**src/rtl/ofm_wr_sched.sv**
```systemverilog
// OFM write-burst scheduler: splits one layer write job into bursts
// that never cross a 4 KB page, gated on output FIFO fill level.
module ofm_wr_sched #(
   parameter int DATA_WIDTH      = 512,
   parameter int BURST_LENGTH    = 64,
   parameter int FIFO_ADDR_WIDTH = 7
) (
   input  logic                     clk,
   input  logic                     rst_n,
   input  logic                     op_start,
   input  logic [63:0]              wmst_offset,
   input  logic [31:0]              ofm_size,
   input  logic [FIFO_ADDR_WIDTH:0] fifo_data_cnt,
   input  logic                     end_conv,
   output logic                     wmst_req,
   output logic [63:0]              wmst_addr,
   output logic [63:0]              wmst_xfer_size,
   input  logic                     wmst_done,
   output logic                     busy,
   output logic                     job_done,
   output logic                     write_buffer_wait
);
   localparam int          BEAT_B  = DATA_WIDTH / 8;
   localparam int          BEAT_SH = $clog2(BEAT_B);
   localparam logic [63:0] BEAT_M  = 64'(BEAT_B - 1);
   localparam logic [32:0] BEAT_M33 = 33'(BEAT_B - 1);
   localparam logic [63:0] MAX_B   = 64'(BURST_LENGTH * BEAT_B);
   localparam logic [63:0] PAGE_B  = 64'd4096;

   typedef enum logic [2:0] {
      IDLE, CALC, WAIT_DATA, REQ, WAIT_DONE, FINISH
   } state_t;

   state_t      state_q, state_d;
   logic [63:0] cur_q, cur_d;
   logic [63:0] rem_q, rem_d;
   logic [63:0] addr_q, addr_d;
   logic [63:0] xfer_q, xfer_d;
   logic        end_q, end_d;

   logic [32:0] size_rnd;
   logic [63:0] room;
   logic [63:0] burst;
   logic [63:0] words;
   logic        have_data;

   always_comb begin
      size_rnd = ({1'b0, ofm_size} + BEAT_M33) & ~BEAT_M33;
      room     = PAGE_B - {52'd0, cur_q[11:0]};
      burst    = (rem_q < MAX_B) ? rem_q : MAX_B;
      if (room < burst) burst = room;
      words     = xfer_q >> BEAT_SH;
      have_data = {{(63 - FIFO_ADDR_WIDTH){1'b0}}, fifo_data_cnt} >= words;
   end

   always_comb begin
      state_d = state_q;
      cur_d   = cur_q;
      rem_d   = rem_q;
      addr_d  = addr_q;
      xfer_d  = xfer_q;
      end_d   = end_q;
      unique case (state_q)
         IDLE: begin
            if (op_start) begin
               cur_d   = wmst_offset & ~BEAT_M;
               rem_d   = {31'd0, size_rnd};
               end_d   = end_conv;
               state_d = (size_rnd == 33'd0) ? FINISH : CALC;
            end
         end
         CALC: begin
            addr_d  = cur_q;
            xfer_d  = burst;
            state_d = WAIT_DATA;
         end
         WAIT_DATA: begin
            if (have_data || end_q) state_d = REQ;
         end
         REQ: state_d = WAIT_DONE;
         WAIT_DONE: begin
            if (wmst_done) begin
               cur_d   = cur_q + xfer_q;
               rem_d   = rem_q - xfer_q;
               state_d = (rem_q == xfer_q) ? FINISH : CALC;
            end
         end
         FINISH: begin
            end_d   = 1'b0;
            state_d = IDLE;
         end
         default: state_d = IDLE;
      endcase
      // producer-finished flag is sticky for the rest of the job
      if (end_conv && state_q != IDLE && state_q != FINISH) end_d = 1'b1;
   end

   always_ff @(posedge clk or negedge rst_n) begin
      if (!rst_n) begin
         state_q <= IDLE;
         cur_q   <= '0;
         rem_q   <= '0;
         addr_q  <= '0;
         xfer_q  <= '0;
         end_q   <= 1'b0;
      end else begin
         state_q <= state_d;
         cur_q   <= cur_d;
         rem_q   <= rem_d;
         addr_q  <= addr_d;
         xfer_q  <= xfer_d;
         end_q   <= end_d;
      end
   end

   assign wmst_req          = (state_q == REQ);
   assign wmst_addr         = addr_q;
   assign wmst_xfer_size    = xfer_q;
   assign job_done          = (state_q == FINISH);
   assign busy              = state_q inside {CALC, WAIT_DATA, REQ, WAIT_DONE};
   assign write_buffer_wait = busy;

endmodule
```
**config.mk**
```make
export PLATFORM = asap7
export DESIGN_NAME = ofm_wr_sched
export DESIGN_NICKNAME = d
export VERILOG_FILES = /design/src/rtl/ofm_wr_sched.sv
export SDC_FILE = /design/constraint.sdc
export NUM_CORES = 1
export LEC_CHECK = 0
export ABC_AREA = 1
export BUFFER_PORTS_ARGS = -buffer_cell BUFx2_ASAP7_75t_R
export CAP_MARGIN = 15
export CORE_UTILIZATION = 45
export CORNER = TC
export CTS_BUF_LIST = BUFx16f_ASAP7_75t_R
export CTS_CLUSTER_SIZE = 20
export DETAILED_ROUTE_END_ITERATION = 12
export PLACE_DENSITY_LB_ADDON = 0.08
export SLEW_MARGIN = 25
export SYNTH_ARGS = -nofsm -noshare
export SYNTH_HDL_FRONTEND = slang
export SYNTH_SLANG_ARGS = --single-unit
```
**constraint.sdc**
```tcl
# times in ps, capacitances in fF
create_clock -name clk -period 430 [get_ports clk]
set_input_delay 43 -clock clk [delete_from_list [all_inputs] [get_ports clk]]
set_output_delay 43 -clock clk [all_outputs]
set_load 1 [all_outputs]
```
**asap7_excerpts/config.mk**
```make
# Excerpt of asap7/config.mk
# A value set with ?= is a default, which the design's own settings replace.
export DONT_USE_CELLS          = *x1p*_ASAP7* *xp*_ASAP7*
export DONT_USE_CELLS          += SDF* ICG*
export MIN_ROUTING_LAYER       ?= M2
export MIN_CLK_ROUTING_LAYER   ?= M4
export MAX_ROUTING_LAYER       ?= M7
```
**asap7_excerpts/tech.lef**
```lef
# Excerpt of asap7/lef/asap7_tech_1x_201209.lef
LAYER M1
  TYPE ROUTING ;
  DIRECTION VERTICAL ;
  PITCH 0.036 ;
  WIDTH 0.018 ;
END M1
LAYER M2
  TYPE ROUTING ;
  DIRECTION HORIZONTAL ;
  WIDTH 0.018 ;
  PITCH 0.045 0.036 ;
END M2
LAYER M3
  TYPE ROUTING ;
  DIRECTION VERTICAL ;
  PITCH 0.036 ;
  WIDTH 0.018 ;
END M3
LAYER M4
  TYPE ROUTING ;
  DIRECTION HORIZONTAL ;
  PITCH 0.048 ;
  WIDTH 0.024 ;
END M4
LAYER M5
  TYPE ROUTING ;
  DIRECTION VERTICAL ;
  PITCH 0.048 ;
  WIDTH 0.024 ;
END M5
LAYER M6
  TYPE ROUTING ;
  DIRECTION HORIZONTAL ;
  PITCH 0.064 ;
  WIDTH 0.032 ;
END M6
LAYER M7
  TYPE ROUTING ;
  DIRECTION VERTICAL ;
  PITCH 0.064 ;
  WIDTH 0.032 ;
  TYPE ROUTING ;
  DIRECTION VERTICAL ;
END M7
# Excerpt of asap7/lef/asap7sc7p5t_28_R_1x_220121a.lef
SITE asap7sc7p5t
  CLASS CORE ;
  SIZE 0.054 BY 0.270 ;
END asap7sc7p5t
```
**asap7_excerpts/setRC.tcl**
```tcl
# Excerpt of asap7/setRC.tcl
# kohm/um and fF/um, for estimates until the routed wires are extracted.
set_layer_rc -layer M2 -resistance 4.62311E-02 -capacitance 1.84542E-01
set_layer_rc -layer M3 -resistance 3.63251E-02 -capacitance 1.53955E-01
set_layer_rc -layer M4 -resistance 2.03083E-02 -capacitance 1.89434E-01
set_layer_rc -layer M5 -resistance 1.93005E-02 -capacitance 1.71593E-01
set_layer_rc -layer M6 -resistance 1.18619E-02 -capacitance 1.76146E-01
set_layer_rc -layer M7 -resistance 1.25311E-02 -capacitance 1.47030E-01
set_wire_rc -signal -resistance 3.23151E-02 -capacitance 1.73323E-01
set_wire_rc -clock -resistance 5.13971E-02 -capacitance 1.44549E-01
```
**asap7_excerpts/cells.lib**
```liberty
/* An excerpt, not the whole library; the values are those that the flow read. It holds, for a
   selection of cell families, the type with the most instances after synthesis of run 1. Some cells
   of the worst setup path after layout of run 1 are included. Delay tables are given for some arcs
   of that path, cut to the rows and columns near its slews and loads. Of an arc's conditions, only
   those that set its delay on the path are kept. Units and nominal conditions, the same in each
   file, are given once. Other cells, attributes and tables are omitted. */
/* asap7/lib/NLDM/asap7sc7p5t_AO_RVT_TT_nldm_211120.lib.gz */
library (asap7sc7p5t_AO_RVT_TT_nldm_211120) {
  delay_model : table_lookup;
  capacitive_load_unit (1,ff);
  leakage_power_unit : "1pW";
  time_unit : "1ps";
  voltage_unit : "1V";
  input_threshold_pct_fall : 50;
  input_threshold_pct_rise : 50;
  nom_temperature : 25;
  nom_voltage : 0.7;
  output_threshold_pct_fall : 50;
  output_threshold_pct_rise : 50;
  slew_lower_threshold_pct_fall : 10;
  slew_lower_threshold_pct_rise : 10;
  slew_upper_threshold_pct_fall : 90;
  slew_upper_threshold_pct_rise : 90;
  operating_conditions (PVT_0P7V_25C) {
    process : 1;
    temperature : 25;
    voltage : 0.7;
  }
  lu_table_template (delay_template_7x7_x1) {
    variable_1 : input_net_transition;
    variable_2 : total_output_net_capacitance;
  }
  cell (AOI21x1_ASAP7_75t_R) {
    area : 0.11664;
    pin (Y) {
      direction : output;
      function : "(!A1 * !B) + (!A2 * !B)";
      max_capacitance : 23.04;
      timing () {
        related_pin : "A1";
        timing_sense : negative_unate;
        timing_type : combinational;
        cell_rise (delay_template_7x7_x1) {
          index_1 ("5, 10, 20, 40");
          index_2 ("1.44, 2.88, 5.76");
          values ( \
            "12.7172, 18.4167, 29.631", \
            "13.9756, 19.7324, 31.0021", \
            "16.4899, 22.2574, 33.635", \
            "20.1967, 27.066, 38.7575" \
          );
        }
      }
    }
    pin (A1) {
      direction : input;
      capacitance : 1.11252;
    }
    pin (A2) {
      direction : input;
      capacitance : 0.963289;
    }
    pin (B) {
      direction : input;
      capacitance : 1.13437;
    }
  }
}
/* asap7/lib/NLDM/asap7sc7p5t_INVBUF_RVT_TT_nldm_220122.lib.gz */
library (asap7sc7p5t_INVBUF_RVT_TT_nldm_211120) {
  cell (INVx1_ASAP7_75t_R) {
    area : 0.04374;
    leakage_power () {
      value : 51.1588;
    }
    pin (Y) {
      direction : output;
      function : "!A";
      max_capacitance : 46.08;
    }
    pin (A) {
      direction : input;
      capacitance : 0.619928;
    }
  }
}
/* asap7/lib/NLDM/asap7sc7p5t_OA_RVT_TT_nldm_211120.lib.gz */
library (asap7sc7p5t_OA_RVT_TT_nldm_211120) {
  lu_table_template (delay_template_7x7_x1) {
    variable_1 : input_net_transition;
    variable_2 : total_output_net_capacitance;
  }
  cell (OAI21x1_ASAP7_75t_R) {
    area : 0.11664;
    pin (Y) {
      direction : output;
      function : "(!A1 * !A2) + (!B)";
      max_capacitance : 46.08;
      timing () {
        related_pin : "A1";
        timing_sense : negative_unate;
        timing_type : combinational;
        cell_rise (delay_template_7x7_x1) {
          index_1 ("5, 10, 20");
          index_2 ("0.72, 1.44");
          values ( \
            "10.3316, 13.1814", \
            "11.8486, 14.727", \
            "14.9952, 18.023" \
          );
        }
      }
    }
    pin (A1) {
      direction : input;
      capacitance : 1.1124;
    }
    pin (A2) {
      direction : input;
      capacitance : 0.952497;
    }
    pin (B) {
      direction : input;
      capacitance : 1.25069;
    }
  }
}
/* asap7/lib/NLDM/asap7sc7p5t_SEQ_RVT_TT_nldm_220123.lib */
library (asap7sc7p5t_SEQ_RVT_TT_nldm_220123) {
  cell (DFFASRHQNx1_ASAP7_75t_R) {
    area : 0.37908;
    leakage_power () {
      value : 288.555;
    }
    pin (QN) {
      direction : output;
      function : "IQN";
      max_capacitance : 46.08;
    }
    pin (CLK) {
      direction : input;
      capacitance : 0.462899;
    }
    pin (D) {
      direction : input;
      capacitance : 0.561679;
    }
    pin (RESETN) {
      direction : input;
      capacitance : 0.73979;
    }
    pin (SETN) {
      direction : input;
      capacitance : 1.07945;
    }
    ff (IQN,IQNN) {
      clear : "!SETN";
      clocked_on : "CLK";
      next_state : "!D";
      preset : "!RESETN";
    }
  }
}
/* asap7/lib/NLDM/asap7sc7p5t_SIMPLE_RVT_TT_nldm_211120.lib.gz */
library (asap7sc7p5t_SIMPLE_RVT_TT_nldm_211120) {
  lu_table_template (delay_template_7x7_x1) {
    variable_1 : input_net_transition;
    variable_2 : total_output_net_capacitance;
  }
  cell (NAND2x1_ASAP7_75t_R) {
    area : 0.08748;
    pin (Y) {
      direction : output;
      function : "(!A) + (!B)";
      max_capacitance : 46.08;
      timing () {
        related_pin : "B";
        timing_sense : negative_unate;
        timing_type : combinational;
        cell_rise (delay_template_7x7_x1) {
          index_1 ("40, 80");
          index_2 ("0.72, 1.44");
          values ( \
            "17.7759, 22.5123", \
            "24.1527, 30.6965" \
          );
        }
      }
    }
    pin (A) {
      direction : input;
      capacitance : 0.990183;
    }
    pin (B) {
      direction : input;
      capacitance : 0.990331;
    }
  }
  cell (NOR2x1_ASAP7_75t_R) {
    area : 0.08748;
    leakage_power () {
      value : 82.0628;
    }
    pin (Y) {
      direction : output;
      function : "(!A * !B)";
      max_capacitance : 46.08;
    }
    pin (A) {
      direction : input;
      capacitance : 1.00136;
    }
    pin (B) {
      direction : input;
      capacitance : 1.01718;
    }
  }
  cell (NOR2x2_ASAP7_75t_R) {
    area : 0.1458;
    pin (Y) {
      direction : output;
      function : "(!A * !B)";
      max_capacitance : 92.16;
      timing () {
        related_pin : "A";
        timing_sense : negative_unate;
        timing_type : combinational;
        cell_fall (delay_template_7x7_x1) {
          index_1 ("20, 40");
          index_2 ("2.88, 5.76");
          values ( \
            "16.426, 21.2654", \
            "21.9103, 27.9938" \
          );
        }
      }
    }
    pin (A) {
      direction : input;
      capacitance : 1.93079;
    }
    pin (B) {
      direction : input;
      capacitance : 2.05083;
    }
  }
  cell (XNOR2x2_ASAP7_75t_R) {
    area : 0.16038;
    pin (Y) {
      direction : output;
      function : "(A * B) + (!A * !B)";
      max_capacitance : 92.16;
      timing () {
        related_pin : "B";
        timing_sense : negative_unate;
        timing_type : combinational;
        when : "!A";
        cell_fall (delay_template_7x7_x1) {
          index_1 ("20, 40, 80");
          index_2 ("1.44, 2.88");
          values ( \
            "38.2382, 41.883", \
            "42.1618, 45.8018", \
            "47.7911, 51.4048" \
          );
        }
      }
    }
    pin (A) {
      direction : input;
      capacitance : 0.972655;
    }
    pin (B) {
      direction : input;
      capacitance : 0.940348;
    }
  }
}
```
* After elaboration in Yosys (flattened, before gate mapping)
Index checks and enable logic that the tools add are counted.
** Operators by class
- Add/subtract/negate cells :: 4
- Multiply operators :: 0
- Divide/modulo/power cells :: 0
- Order comparisons :: 3
- Equal/unequal tests :: 11
- Shift-type cells :: 0
- Multiplexer cells :: 17
- Bitwise logic cells :: 0
- Reductions and logical operators :: 12
** Operators with widths (number)
- 64-bit 2-to-1 mux :: 6
- 64-bit case mux with 2 select lines :: 2
- 64-bit adder :: 1
- 64-bit == test :: 1
- 64-bit by 13-bit < comparator with 1-bit output (second input constant) :: 1
- 64-bit < comparator :: 1
- 64-bit subtractor :: 1
- 8-bit by 58-bit >= comparator with 1-bit output :: 1
- 32-bit by 6-bit adder with 33-bit output (second input constant) :: 1
- 33-bit zero test :: 1
- 3-bit 2-to-1 mux :: 5
- 3-bit case mux with 5 select lines :: 1
- 13-bit by 12-bit subtractor with 14-bit output (first input constant) :: 1
- 3-bit by 2-bit == test with 1-bit output (second input constant) :: 2
- 3-bit == test (second input constant) :: 2
- 2-bit != test (second input constant) :: 3
- 3-bit != test (second input constant) :: 2
- 3-bit AND reduction :: 2
- 3-bit nonzero test :: 2
- 4-bit nonzero test :: 1
- 3-bit by 1-bit == test with 1-bit output (second input constant) :: 1
- 3-bit zero test :: 1
- 1-bit logical AND :: 2
- 1-bit 2-to-1 mux :: 2
- 4 further kinds :: 4
** Storage, ports and cells
- Register bits :: 260
- Bits in latches :: 0
- RAM bits :: 0
- ROM bits :: 0
- Output and inout port bits :: 132
- Memories :: 0

* Logic depth before layout (Yosys ltp)
Gate-level depths: netlist of run 1.
- Depth after elaboration :: 5
- Gate-level depth with buffers :: 18
- Mapped depth without buffers :: 16

* Least setup slack after synthesis of run 1
Ideal clock, no wire load.
- Path type :: flip-flop to flip-flop
- From :: register xfer_q[1], in the netlist wmst_xfer_size[1]
- To :: register rem_q[48]
- Library setup time :: 26.6 ps
- Arrival :: 403.9 ps
- Required time :: 403.4 ps
- Path slack :: -0.5 ps
- Stages on the path, launching flop included :: 15
- Buffers on the path :: 0
- Clock period less this slack :: 430.5 ps
- Cell sequence :: DFFASRHQNx1 -> INVx1 -> FAx1 -> INVx1 -> OR3x1 -> AND2x2 -> OAI21x1 -> AOI21x1 -> NAND2x2 -> NOR2x2 -> NAND2x1 -> NOR2x1 -> NAND2x1 -> OAI21x1 -> AOI21x1
** Between the ends
- Word-level cells in the longest chain between the ends :: 3
** Ends and longest elaborated chain
- start, declared :: RTL line 38 : logic [63:0] xfer_q, xfer_d;
- start signal, assigned :: RTL line 111 : xfer_q <= xfer_d;
- 64-bit subtractor :: RTL line 84 : rem_d = rem_q - xfer_q;
- 64-bit 2-to-1 mux :: RTL line 82 : if (wmst_done) begin
- 64-bit case mux with 2 select lines :: RTL line 63 : unique case (state_q)
- end signal, assigned :: RTL line 109 : rem_q <= rem_d;
- end, declared :: RTL line 36 : logic [63:0] rem_q, rem_d;
Every way passes these cells. The select of a mux whose other input is x is not followed.
A chain may end at the register's enable or synchronous reset.

* Worst setup path after layout of run 1
- From :: register rem_q[47]
- To :: register xfer_q[10], in the netlist wmst_xfer_size[10]
** Between the ends
- Word-level cells in the longest chain between the ends :: 4
** Ends and longest elaborated chain
- 64-bit by 13-bit < comparator with 1-bit output :: RTL line 50 : burst = (rem_q < MAX_B) ? rem_q : MAX_B;
- 64-bit 2-to-1 mux (*) :: RTL line 50
- 64-bit < comparator :: RTL line 51 : if (room < burst) burst = room;
- 64-bit 2-to-1 mux (*) :: RTL line 51
Every way passes the cells marked *; elsewhere a longest branch is shown, timed or not.

* Cells and area after synthesis of run 1, for the excerpt's cell types
** Cells by type
- INVx1 :: number 303, total area 13.253 um^2
- DFFASRHQNx1 :: number 209, total area 79.228 um^2
- NOR2x1 :: number 200, total area 17.496 um^2
- NAND2x1 :: number 182, total area 15.921 um^2
- OAI21x1 :: number 106, total area 12.364 um^2
- AOI21x1 :: number 58, total area 6.765 um^2
- XNOR2x2 :: number 14, total area 2.245 um^2
- NOR2x2 :: number 6, total area 0.875 um^2
- types not in the excerpt (41) :: number 894, total area 95.295 um^2
- total :: number 1972, total area 243.442 um^2

* Worst setup path after layout of run 1, arc by arc
Extracted parasitics: loads include the wires, and delays are computed at the effective capacitance, not at the whole load.
** Start of the path
- Path type :: flip-flop to flip-flop
- Clock arrival at the launching flip-flop :: 71.1 ps
** Arcs
- DFFASRHQNx1 :: arc CLK to QN, transitions rise to fall, wire delay to the input 0.0 ps, slew at the input 16.1 ps, fanout 2, load capacitance 1.83 fF, cell delay 64.3 ps
- NAND2x1 :: arc A to Y, transitions fall to rise, wire delay to the input 0.2 ps, slew at the input 31.2 ps, fanout 1, load capacitance 1.22 fF, cell delay 21.3 ps
- NOR2x1 :: arc B to Y, transitions rise to fall, wire delay to the input 0.2 ps, slew at the input 22.1 ps, fanout 2, load capacitance 2.16 fF, cell delay 17.8 ps
- NAND2x1 :: arc A to Y, transitions fall to rise, wire delay to the input 0.3 ps, slew at the input 22.4 ps, fanout 2, load capacitance 2.82 fF, cell delay 25.2 ps
- NOR2x2 :: arc A to Y, transitions rise to fall, wire delay to the input 0.2 ps, slew at the input 33.2 ps, fanout 3, load capacitance 5.12 fF, cell delay 24.1 ps
- NAND2x2 :: arc B to Y, transitions fall to rise, wire delay to the input 0.8 ps, slew at the input 27.9 ps, fanout 3, load capacitance 4.51 fF, cell delay 22.6 ps
- NOR2x2 :: arc B to Y, transitions rise to fall, wire delay to the input 0.5 ps, slew at the input 30.4 ps, fanout 6, load capacitance 9.77 fF, cell delay 29.2 ps
- NAND2x1 :: arc B to Y, transitions fall to rise, wire delay to the input 2.1 ps, slew at the input 43.6 ps, fanout 1, load capacitance 1.04 fF, cell delay 20.5 ps
- XNOR2x2 :: arc B to Y, transitions rise to fall, wire delay to the input 0.1 ps, slew at the input 21.7 ps, fanout 1, load capacitance 2.11 fF, cell delay 40.2 ps
- NAND2x2 :: arc B to Y, transitions fall to rise, wire delay to the input 0.2 ps, slew at the input 14.6 ps, fanout 2, load capacitance 2.25 fF, cell delay 13.5 ps
- NOR2x1 :: arc A to Y, transitions rise to fall, wire delay to the input 0.2 ps, slew at the input 17.4 ps, fanout 2, load capacitance 1.73 fF, cell delay 16.5 ps
- AOI21x1 :: arc A1 to Y, transitions fall to rise, wire delay to the input 0.1 ps, slew at the input 18.4 ps, fanout 1, load capacitance 1.53 fF, cell delay 16.4 ps
- OAI21x1 :: arc A2 to Y, transitions rise to fall, wire delay to the input 0.2 ps, slew at the input 22.0 ps, fanout 3, load capacitance 3.84 fF, cell delay 20.9 ps
- BUFx3 :: arc A to Y, transitions fall to fall, wire delay to the input 0.2 ps, slew at the input 30.9 ps, fanout 6, load capacitance 5.45 fF, cell delay 30.8 ps
- AND2x2 :: arc B to Y, transitions fall to fall, wire delay to the input 0.6 ps, slew at the input 18.0 ps, fanout 1, load capacitance 1.23 fF, cell delay 23.2 ps
- OAI21x1 :: arc A1 to Y, transitions fall to rise, wire delay to the input 0.1 ps, slew at the input 9.2 ps, fanout 1, load capacitance 0.67 fF, cell delay 11.4 ps
** At the end point
- Arrival :: 474.8 ps
- Required time :: 477.2 ps
- Path slack :: 2.4 ps

==> out/metrics.cfg, run 1 <==
[critical_path]
arrival_ps=475
rrSetupSlack_ps=2
r2r-end=wmst_xfer_size[10]$_DFFE_PN0P_
critPathTopFamily=simple AND/OR/NAND/NOR gates
cp-end-kind=register
reg2reg_from=rem_q[47]$_DFFE_PN0P_
cp-start-kind=register
path_cells=NAND2x1 -> NOR2x1 -> NAND2x1 -> NOR2x2 -> NAND2x2 -> NOR2x2 -> NAND2x1 -> XNOR2x2 -> NAND2x2 -> NOR2x1 -> AOI21x1 -> OAI21x1 -> BUFx3 -> AND2x2 -> OAI21x1
critPathMaxStageDelay_ps=64
required_ps=477
critPathMostFrequentCell=NAND2x1
crit_buf_inv=1
r2r_cells=15
cp_slowest_cell=DFFASRHQNx1
path_max_fanout=6
worst-setup-path-type=reg2reg

[synth]
synthAdderAreaFrac_pct=0.275
synth_compound_area_share_pct=21.2
yosys.area_share.simple_pct=29.1
synth_area_leaders=DFFASRHQNx1, NOR2x1, NAND2x1
synthCells=1972
synth-async-reset-ratio_pct=100
synth.avg_cell_area_um2=0.123
ys_seq_elements=209
ys_warn_count=1
yosys.area.top_type=DFFASRHQNx1
yosysMostFrequentCell=INVx1
synth_seq_area_share_pct=32.5
synth_comb_area_leader=simple AND/OR/NAND/NOR gates
ys_types=49
synth-xor-area-share_pct=7.05
ys.flop_type=DFFASRHQNx1
ys_top_cells_by_count=INVx1, DFFASRHQNx1, NOR2x1
yosys.area.top_type_share_pct=32.5
netlist_area_um2=243

[timing]
finClkSkew_ps=8.13
period_needed_ps=428
fmax_ghz=2.34
hold_viol=0
drv_slew=0
tightest_slew_ps=197
setup-violations-final=0
slew_headroom_pct=38.3
min_period_over_period_pct=99.4
rsz0062_at_grt=yes

[route]
drc_errors=0
wl_m2_um=2310
num_vias=19000
wl_m3_um=3240
drtAntennaViolNets=0
dr.pass1.iters=4
drt_wl_total_um=6200
m4WireLength_um=520
routedWlPerCell_um=2.30
via_per_inst=7.06
drtIter0Drc=355

[layout]
area_delta_synth_final_pct=18.6
nets=2630
drive_above_1_share_pct=28.7
finalNonFillerCells=2696
diodes=0
nFillCells=3007
final_area_um2=289

[floorplanning]
fp.dieW_um=25.3
die_h_um=25.3
pin_count=241
design.core.area_um2=533
dieArea_um2=638
initial_core_util_pct=45.7
rows=85

[pwr]
ir_drop_uv=4540
fin_total_pwr_mw=4.00
power_density_nw_per_um2=13900
cellLeakagePower_nw=227

[placement]
place_hpwl_um=4780
placedInstanceArea_um2=279
portBuffers=183
dp.cells=2622
place_congestion=0.598

[grt]
grt_overflow=0
first_global_vias=17500
grt.total_usage_pct=11.6
grt_max_degree=95
grt_pass1_wl_um=9470

[clock_tree]
cts.reportedPaths.clkPinSlew_ps=16
root_buffer=BUFx16f
clock_path_buffers=3
cts_tree=done
numCtsBuffers=15
clk_latency_ps=72
cts.sinks=209
h-tree-depth=1

[run_status]
status=completed

[min_path]
hp-class=in2reg
hold-path-cell-count=2
min_from=wmst_offset[11]
hold_path_end=cur_q[11]$_DFFE_PN0P_

[flow_run]
max-cap-violations=0

[stage by stage]
step	utilization (%)	setup TNS, ps	worst slack [ps]	hold slack, ps
final	54.2	0	2.42	6.16
after CTS	53.9	0	0.0579	1.89
after floorplan	-	0	3.29	21.8
after global routing	54.2	-101	-12.3	2.05
after global placement	52.3	-53.7	-8.26	61.8
after detailed placement	52.3	-94.2	-12.4	61.2
[where the power goes]
| group | leakage [nW] | switching, mW | total (mW) | internal, mW |
|---|---|---|---|---|
| registers | 32.8 | 0.154 | 0.895 | 0.741 |
| clock network | 8.34 | 0.225 | 0.474 | 0.249 |
| logic | 186 | 1.46 | 2.63 | 1.17 |
| total | 227 | 1.84 | 4.00 | 2.16 |
[layout by cell type (no fill, tap or decap), types with 3 or more instances in the layout]
master,count
TIEHIx1,209
OA21x2,41
NAND3x1,36
XNOR2x2,14
XOR2x2,93
TIELOx1,51
AND3x1,81
OR3x1,25
BUFx3,167
AND4x1,32
AOI22x1,23
AND2x2,103
AND5x1,17
OAI21x1,106
OR4x1,12
AO21x1,169
NAND2x2,12
AOI21x1,58
AO32x1,47
NOR2x2,10
INVx2,11
OA22x2,5
INVx1,302
AO221x1,11
BUFx6f,16
DFFASRHQNx1,209
BUFx2,212
NAND2x1,178
OR5x1,3
NOR3x1,19
NOR2x1,197
OR2x2,6
AO22x1,8
BUFx16f,15
[cell families after synthesis]
family | after synthesis
other | 2
xor gates and xnor gates | 107
DFF | 209
buffers and inverters | 436
adders and majority gates | 4
AOI/OAI and AO/OA | 476
and+or+nand+nor | 738
[registers in the layout, indices dropped and copies added (netlist names)]
name / count
cur_q: 64
rem_q: 64
wmst_addr: 64
wmst_xfer_size: 13
state_q: 3
end_q: 1
[layout make-up]
class                   instances  area (um^2)  area share, %
repair buffers                398         32.9           11.4
multi-input cells            1326          141           48.8
clock buffers                  15         4.81           1.67
clock inverters                 9        0.860          0.298
well taps                     170         4.96           1.72
inverters                     309         13.8           4.77
tie cells                     260         11.4           3.94
flip-flops and latches        209         79.2           27.4
[how the worst max path moves through the flow]
stage	from	to	slack, ps	depth (start not counted)
6_report	rem_q[47]$_DFFE_PN0P_	wmst_xfer_size[10]$_DFFE_PN0P_	2	15
5_1_grt	rem_q[62]$_DFFE_PN0P_	wmst_xfer_size[11]$_DFFE_PN0P_	-12	16
4_1_cts	cur_q[2]$_DFFE_PN0P_	wmst_xfer_size[10]$_DFFE_PN0P_	0.06	13
3_5_place_dp	rem_q[34]$_DFFE_PN0P_	wmst_xfer_size[3]$_DFFE_PN0P_	-12	18
3_3_place_gp	rem_q[42]$_DFFE_PN0P_	wmst_xfer_size[3]$_DFFE_PN0P_	-8	18
2_1_floorplan	rem_q[36]$_DFFE_PN0P_	wmst_xfer_size[11]$_DFFE_PN0P_	3	16
[metal layers]
layer / GRT usage, % / vias to the layer above / part of all wire [%]
M6: 0 / 0 / 0
M2: 26.1 / 10500 / 37
M5: 1.60 / 0 / 2.1
M4: 2.27 / 136 / 8.4
M7: 0 / - / 0
M1: - / 7275 / -
M3: 25.8 / 1068 / 52
[repair_timing]
item | CTS | global route
setup endpoints to repair | 10 | 21
cloned | 2 | 0
pin swaps | 20 | 12
hold buffers | 30 | 0
resized for setup | 2 | 9
setup buffers | 8 | 12
endpoints found under the hold margin | 72 | 0
Note: power is estimated with default switching activity, not from simulation.
==> run 2, diff against run 1 <==
- RECOVER_POWER: default -> 50
==> out/metrics.cfg, run 2 (synthesized netlist as in run 1, its figures left out) <==
[timing]
whs_ps=6.29  ; +0.130 ps
period_needed_ps=428  ; +0.361 ps
slew_headroom_pct=-38.9  ; -77 points
finClkSkew_ps=8.00  ; -0.125 ps
drv_slew=166  ; +166
tightest_slew_ps=444  ; +247 ps
rsz0062_at_grt=yes
hold_viol=0  ; unchanged
fmax_ghz=2.34  ; about the same
setup-violations-final=0  ; unchanged
min_period_over_period_pct=99.5  ; about the same

[critical_path]
path_max_fanout=6  ; unchanged
cp-start-kind=register
cp-end-kind=register
crit_start=rem_q[47]$_DFFE_PN0P_
cp_slowest_cell=DFFASRHQNx1
arrival_ps=475  ; about the same
critPathMaxStageDelay_ps=64  ; about the same
worst-setup-path-type=reg2reg
r2r_cells=15  ; unchanged
required_ps=477  ; about the same
reg2reg_from=rem_q[47]$_DFFE_PN0P_
path_cells=NAND2x1 -> NOR2x1 -> NAND2x1 -> NOR2x2 -> NAND2x2 -> NOR2x2 -> NAND2x1 -> XNOR2x2 -> NAND2x2 -> OAI21x1 -> AOI21x1 -> OAI21x1 -> BUFx3 -> AND2x2 -> OAI21x1

[clock_tree]
root_buffer=BUFx16f
cts.sinks=209  ; unchanged
clk_latency_ps=72  ; about the same
clock_path_buffers=3  ; unchanged
numCtsBuffers=15  ; unchanged
h-tree-depth=1  ; unchanged
cts.reportedPaths.clkPinSlew_ps=16  ; about the same
cts_tree=done

[pwr]
power_density_nw_per_um2=13900  ; +0.13%
ir_drop_uv=4550  ; +0.24%
cellLeakagePower_nw=227  ; -0.20%

[route]
drtAntennaViolNets=0  ; unchanged
via_per_inst=7.06  ; about the same
num_vias=19000  ; +0.0053%
drc_errors=0  ; unchanged
routedWlPerCell_um=2.31  ; +0.26%
drt_wl_total_um=6220  ; +0.26%
drtIter0Drc=377  ; +6.2%
dr.pass1.iters=4  ; unchanged

[floorplanning]
design.core.area_um2=533  ; unchanged
die_h_um=25.3  ; unchanged
pin_count=241  ; unchanged
fp.dieW_um=25.3  ; unchanged
dieArea_um2=638  ; unchanged
rows=85  ; unchanged
initial_core_util_pct=45.7  ; unchanged

[layout]
final_area_um2=289  ; about the same
mostFrequentLayoutCell=INVx1
final_cell_mix=INVx1, BUFx2, DFFASRHQNx1, TIEHIx1, NOR2x1
drive_above_1_share_pct=28.7  ; unchanged
final-seq-area_um2=79.2  ; unchanged
multi_input_area_um2=141  ; unchanged
nets=2630  ; unchanged
area_delta_synth_final_pct=18.5  ; about the same
nFillCells=3012  ; +0.17%
diodes=0  ; unchanged

[min_path]
hold-path-cell-count=2  ; unchanged
hp-class=in2reg
min_from=wmst_offset[11]

[run_status]
violations=max-slew violations
status=finished, violations left

[grt]
grt_pass1_wl_um=9470  ; unchanged
first_global_vias=17500  ; unchanged
grt_max_degree=95  ; unchanged
grt.total_usage_pct=11.6  ; unchanged
grt_overflow=0  ; unchanged

[flow_run]
max-cap-violations=0  ; unchanged

[placement]
placedInstanceArea_um2=279  ; unchanged
portBuffers=183  ; unchanged
place_congestion=0.598  ; unchanged
place_hpwl_um=4780  ; unchanged

[run 2: cell count changes in the layout (fill, tap and decap cells not counted)]
cell    change
BUFx10      -1
BUFx2       +3
BUFx5       -1
BUFx6f      -1
[run 2: final timing paths]
| path | end | slack (ps) |
|---|---|---|
| worst max-delay path | wmst_xfer_size[10]$_DFFE_PN0P_ | 2 |
| max in group asynchronous | rem_q[57]$_DFFE_PN0P_ | 144 |
| worst min register to register | wmst_addr[39]$_DFFE_PN0P_ | 76 |
| worst min-delay path | cur_q[11]$_DFFE_PN0P_ | 6 |
| min in group asynchronous | wmst_addr[47]$_DFFE_PN0P_ | 26 |
| worst max register to register | wmst_xfer_size[10]$_DFFE_PN0P_ | 2 |
[run 2: metal layers]
metal,wire length [um],vias to the layer above,GRT usage (%)
M7,0,-,0
M6,0,0,0
M5,125,0,1.60
M4,529,126,2.27
M3,3250,1048,25.8
M2,2310,10600,26.1
M1,-,7275,-
[run 2: what timing repair did]
item,CTS,global route
hold buffers,30,0
gates resized for setup,2,9
setup buffers,8,12
pin swaps,20,12
gates cloned,2,0
endpoints found under the hold margin,72,0
endpoints found under the setup margin,10,21
[run 2: final cells by class]
cell class | count | area share [%]
inverters | 309 | 4.77
clock buffers | 15 | 1.67
clock inverters | 9 | 0.298
flip-flops and latches | 209 | 27.5
well taps | 170 | 1.72
repair buffers | 398 | 11.3
multi-input cells | 1326 | 48.8
tie cells | 260 | 3.94
[run 2: power by group]
group | leakage (nW) | switching [mW] | total, mW | internal [mW]
logic | 186 | 1.46 | 2.63 | 1.17
clock network | 8.34 | 0.226 | 0.475 | 0.249
registers | 32.8 | 0.154 | 0.896 | 0.742
[run 2: critical path, delay by kind of cell (launching register included)]
kind / cells / cell delay [ps]
XOR/XNOR: 1 / 40
flip-flops: 1 / 64
buffers and inverters: 1 / 31
AND/OR/NAND/NOR: 9 / 197
AO/OA/AOI/OAI: 4 / 65
[run 2: stage by stage]
| step | worst slack [ps] | power (mW) | setup TNS (ps) | utilization (%) | cells |
|---|---|---|---|---|---|
| 6_report | 2.06 | 4.00 | 0 | 54.2 | 2696 |
| 2_1_floorplan | 3.29 | 2.97 | 0 | - | 2230 |
| 5_1_grt | -12.3 | 4.15 | -101 | 54.2 | 2696 |
| 3_3_place_gp | -8.26 | 3.47 | -53.7 | 52.3 | 2622 |
| 4_1_cts | 0.0579 | 3.97 | 0 | 53.9 | 2684 |
| 3_5_place_dp | -12.4 | 3.49 | -94.2 | 52.3 | 2622 |
==> run 3, diff against run 2 <==
- PLACE_DENSITY: default -> 0.69
- PLACE_DENSITY_LB_ADDON: 0.08 -> default
==> out/metrics.cfg, run 3 (synthesized netlist as in run 1, its figures left out) <==
[critical_path]
cp-start-kind=register
r2r-end=wmst_xfer_size[8]$_DFFE_PN0P_
path_max_fanout=7  ; +1
cp-end-kind=register
arrival_ps=485  ; +10 ps
required_ps=479  ; +2 ps
rrSetupSlack_ps=-6  ; -8 ps
reg2reg_from=rem_q[42]$_DFFE_PN0P_
r2r_cells=17  ; +2
worst-setup-path-type=reg2reg

[clock_tree]
cts.reportedPaths.clkPinSlew_ps=20  ; +4 ps
root_buffer=BUFx16f
clock_path_buffers=3  ; unchanged
h-tree-depth=1  ; unchanged
clk_latency_ps=71  ; about the same
numCtsBuffers=15  ; unchanged
cts_tree=done
cts.sinks=209  ; unchanged

[layout]
drive_above_1_share_pct=28.7  ; about the same
final_cell_mix=INVx1, BUFx2, DFFASRHQNx1, TIEHIx1, NOR2x1
finalNonFillerCells=2688  ; -0.30%
nets=2623  ; -0.27%
final_area_um2=288  ; -0.20%
mostFrequentLayoutCell=INVx1
diodes=0  ; unchanged
area_delta_synth_final_pct=18.3

[grt]
grt_max_degree=111  ; +17%
grt_overflow=0  ; unchanged
first_global_vias=17800  ; +1.4%
grt.total_usage_pct=11.2  ; -0.32 points
grt_pass1_wl_um=9360  ; -1.1%

[pwr]
cellLeakagePower_nw=226  ; -0.44%
ir_drop_uv=5260  ; +16%
power.internal_mw=2.15  ; -0.37%
clkPwrFrac_pct=11.8  ; about the same
combPwrFrac_pct=65.7  ; about the same
power_density_nw_per_um2=13900  ; about the same
pwr-share-seq_pct=22.5  ; about the same
p_sw_mw=1.84  ; -0.12%
swShare_pct=46.1  ; +0.062 points

[min_path]
hold-path-cell-count=2  ; unchanged
min_from=wmst_offset[21]
hp-class=in2reg
hold_path_end=cur_q[21]$_DFFE_PN0P_

[floorplanning]
fp.dieW_um=25.3  ; unchanged
design.core.area_um2=533  ; unchanged
dieArea_um2=638  ; unchanged
initial_core_util_pct=45.7  ; unchanged
pin_count=241  ; unchanged
die_h_um=25.3  ; unchanged
rows=85  ; unchanged

[route]
num_vias=19300  ; +1.2%
dr.pass1.iters=4  ; unchanged
drc_errors=0  ; unchanged
routedWlPerCell_um=2.26  ; -2.1%
via_per_inst=7.16  ; +1.5%
drt_wl_total_um=6070  ; -2.4%
drtIter0Drc=328  ; -13%
drtAntennaViolNets=0  ; unchanged

[flow_run]
max-cap-violations=1  ; +1

[placement]
place_congestion=0.584  ; -2.3%
dp.cells=2611  ; -0.42%
place_hpwl_um=4670  ; -2.3%
portBuffers=183  ; unchanged
placedInstanceArea_um2=277  ; -0.47%
pre_cts_ws_ps=-10.9  ; +1.57 ps

[run_status]
violations=max-capacitance violations, max-slew violations, negative setup slack
status=finished, violations left

[timing]
tightest_slew_ps=515  ; +70.1 ps
slew_headroom_pct=-60.8  ; -22 points
min_period_over_period_pct=101  ; +1.8 points
hold_viol=0  ; unchanged
finClkSkew_ps=8.36  ; +0.357 ps
drv_slew=111  ; -33%
rsz0062_at_grt=yes
period_needed_ps=436  ; +7.68 ps
setup-violations-final=4  ; +4
fmax_ghz=2.30  ; -1.8%
fin_ws_ps=-5.63  ; -7.68 ps

## run 3: area by class of cell
class	count	area, um^2
fillers	2782	245
repair buffers	390	31.8
multi-input cells	1327	141
clock inverters	8	0.758
well taps	170	4.96
inverters	309	13.7
flip-flops and latches	209	79.2
clock buffers	15	4.81
tie cells	260	11.4
## run 3: worst max path at each step
stage	start	end	slack, ps	cells past startpoint
after floorplan	rem_q[36]$_DFFE_PN0P_	wmst_xfer_size[11]$_DFFE_PN0P_	3	16
after global placement	rem_q[38]$_DFFE_PN0P_	wmst_xfer_size[8]$_DFFE_PN0P_	-7	17
after detailed placement	rem_q[38]$_DFFE_PN0P_	wmst_xfer_size[8]$_DFFE_PN0P_	-11	17
final	rem_q[42]$_DFFE_PN0P_	wmst_xfer_size[8]$_DFFE_PN0P_	-6	17
after CTS	cur_q[0]$_DFFE_PN0P_	cur_q[39]$_DFFE_PN0P_	0.7	11
after global routing	rem_q[38]$_DFFE_PN0P_	wmst_xfer_size[8]$_DFFE_PN0P_	-14	17
## run 3: power by group through the flow
stage	clock (mW)	sequential (mW)	combinational, mW
2_1_floorplan	0	0.894	2.07
3_3_place_gp	0	0.909	2.52
3_5_place_dp	0	0.913	2.54
4_1_cts	0.476	0.903	2.56
5_1_grt	0.493	0.911	2.73
6_report	0.472	0.899	2.62
## run 3: what timing repair did
| item | in CTS | in global routing |
|---|---|---|
| hold endpoints to repair | 60 | 0 |
| pin swaps | 2 | 18 |
| hold buffers | 30 | 0 |
| setup endpoints to repair | 15 | 35 |
| resized for setup | 2 | 16 |
| gates cloned | 1 | 2 |
| setup buffers | 3 | 18 |
## run 3: metal layers
metal	global-route usage (%)	part of all wire [%]	wire length, um
M3	24.5	51	3120
M5	2.07	2.7	162
M6	0	0	0
M4	2.17	9.9	601
M2	25.6	36	2190
M7	0	0	0
## run 3: metrics by stage
stage,utilization (%),power [mW],hold slack [ps],TNS (ps)
2_1_floorplan,-,2.97,21.8,0
3_3_place_gp,52.0,3.43,56.2,-17.0
3_5_place_dp,52.0,3.46,55.6,-41.5
4_1_cts,53.6,3.94,0.737,0
5_1_grt,54.0,4.14,0.947,-102
6_report,54.0,3.99,5.91,-17.5
## run 3: critical path, cell delays in order (launching register included)
cell         delay (ps)
DFFASRHQNx1          65
NAND2x1              24
NOR2x1               22
NAND2x1              27
NOR2x2               22
NAND2x2              24
NOR2x2               29
NAND2x1              24
OAI21x1              15
NAND2x1              16
OAI21x1              18
INVx1                16
NAND3x1              12
OAI21x1              22
BUFx6f               26
BUFx6f               19
OAI21x1              10
OAI21x1              17
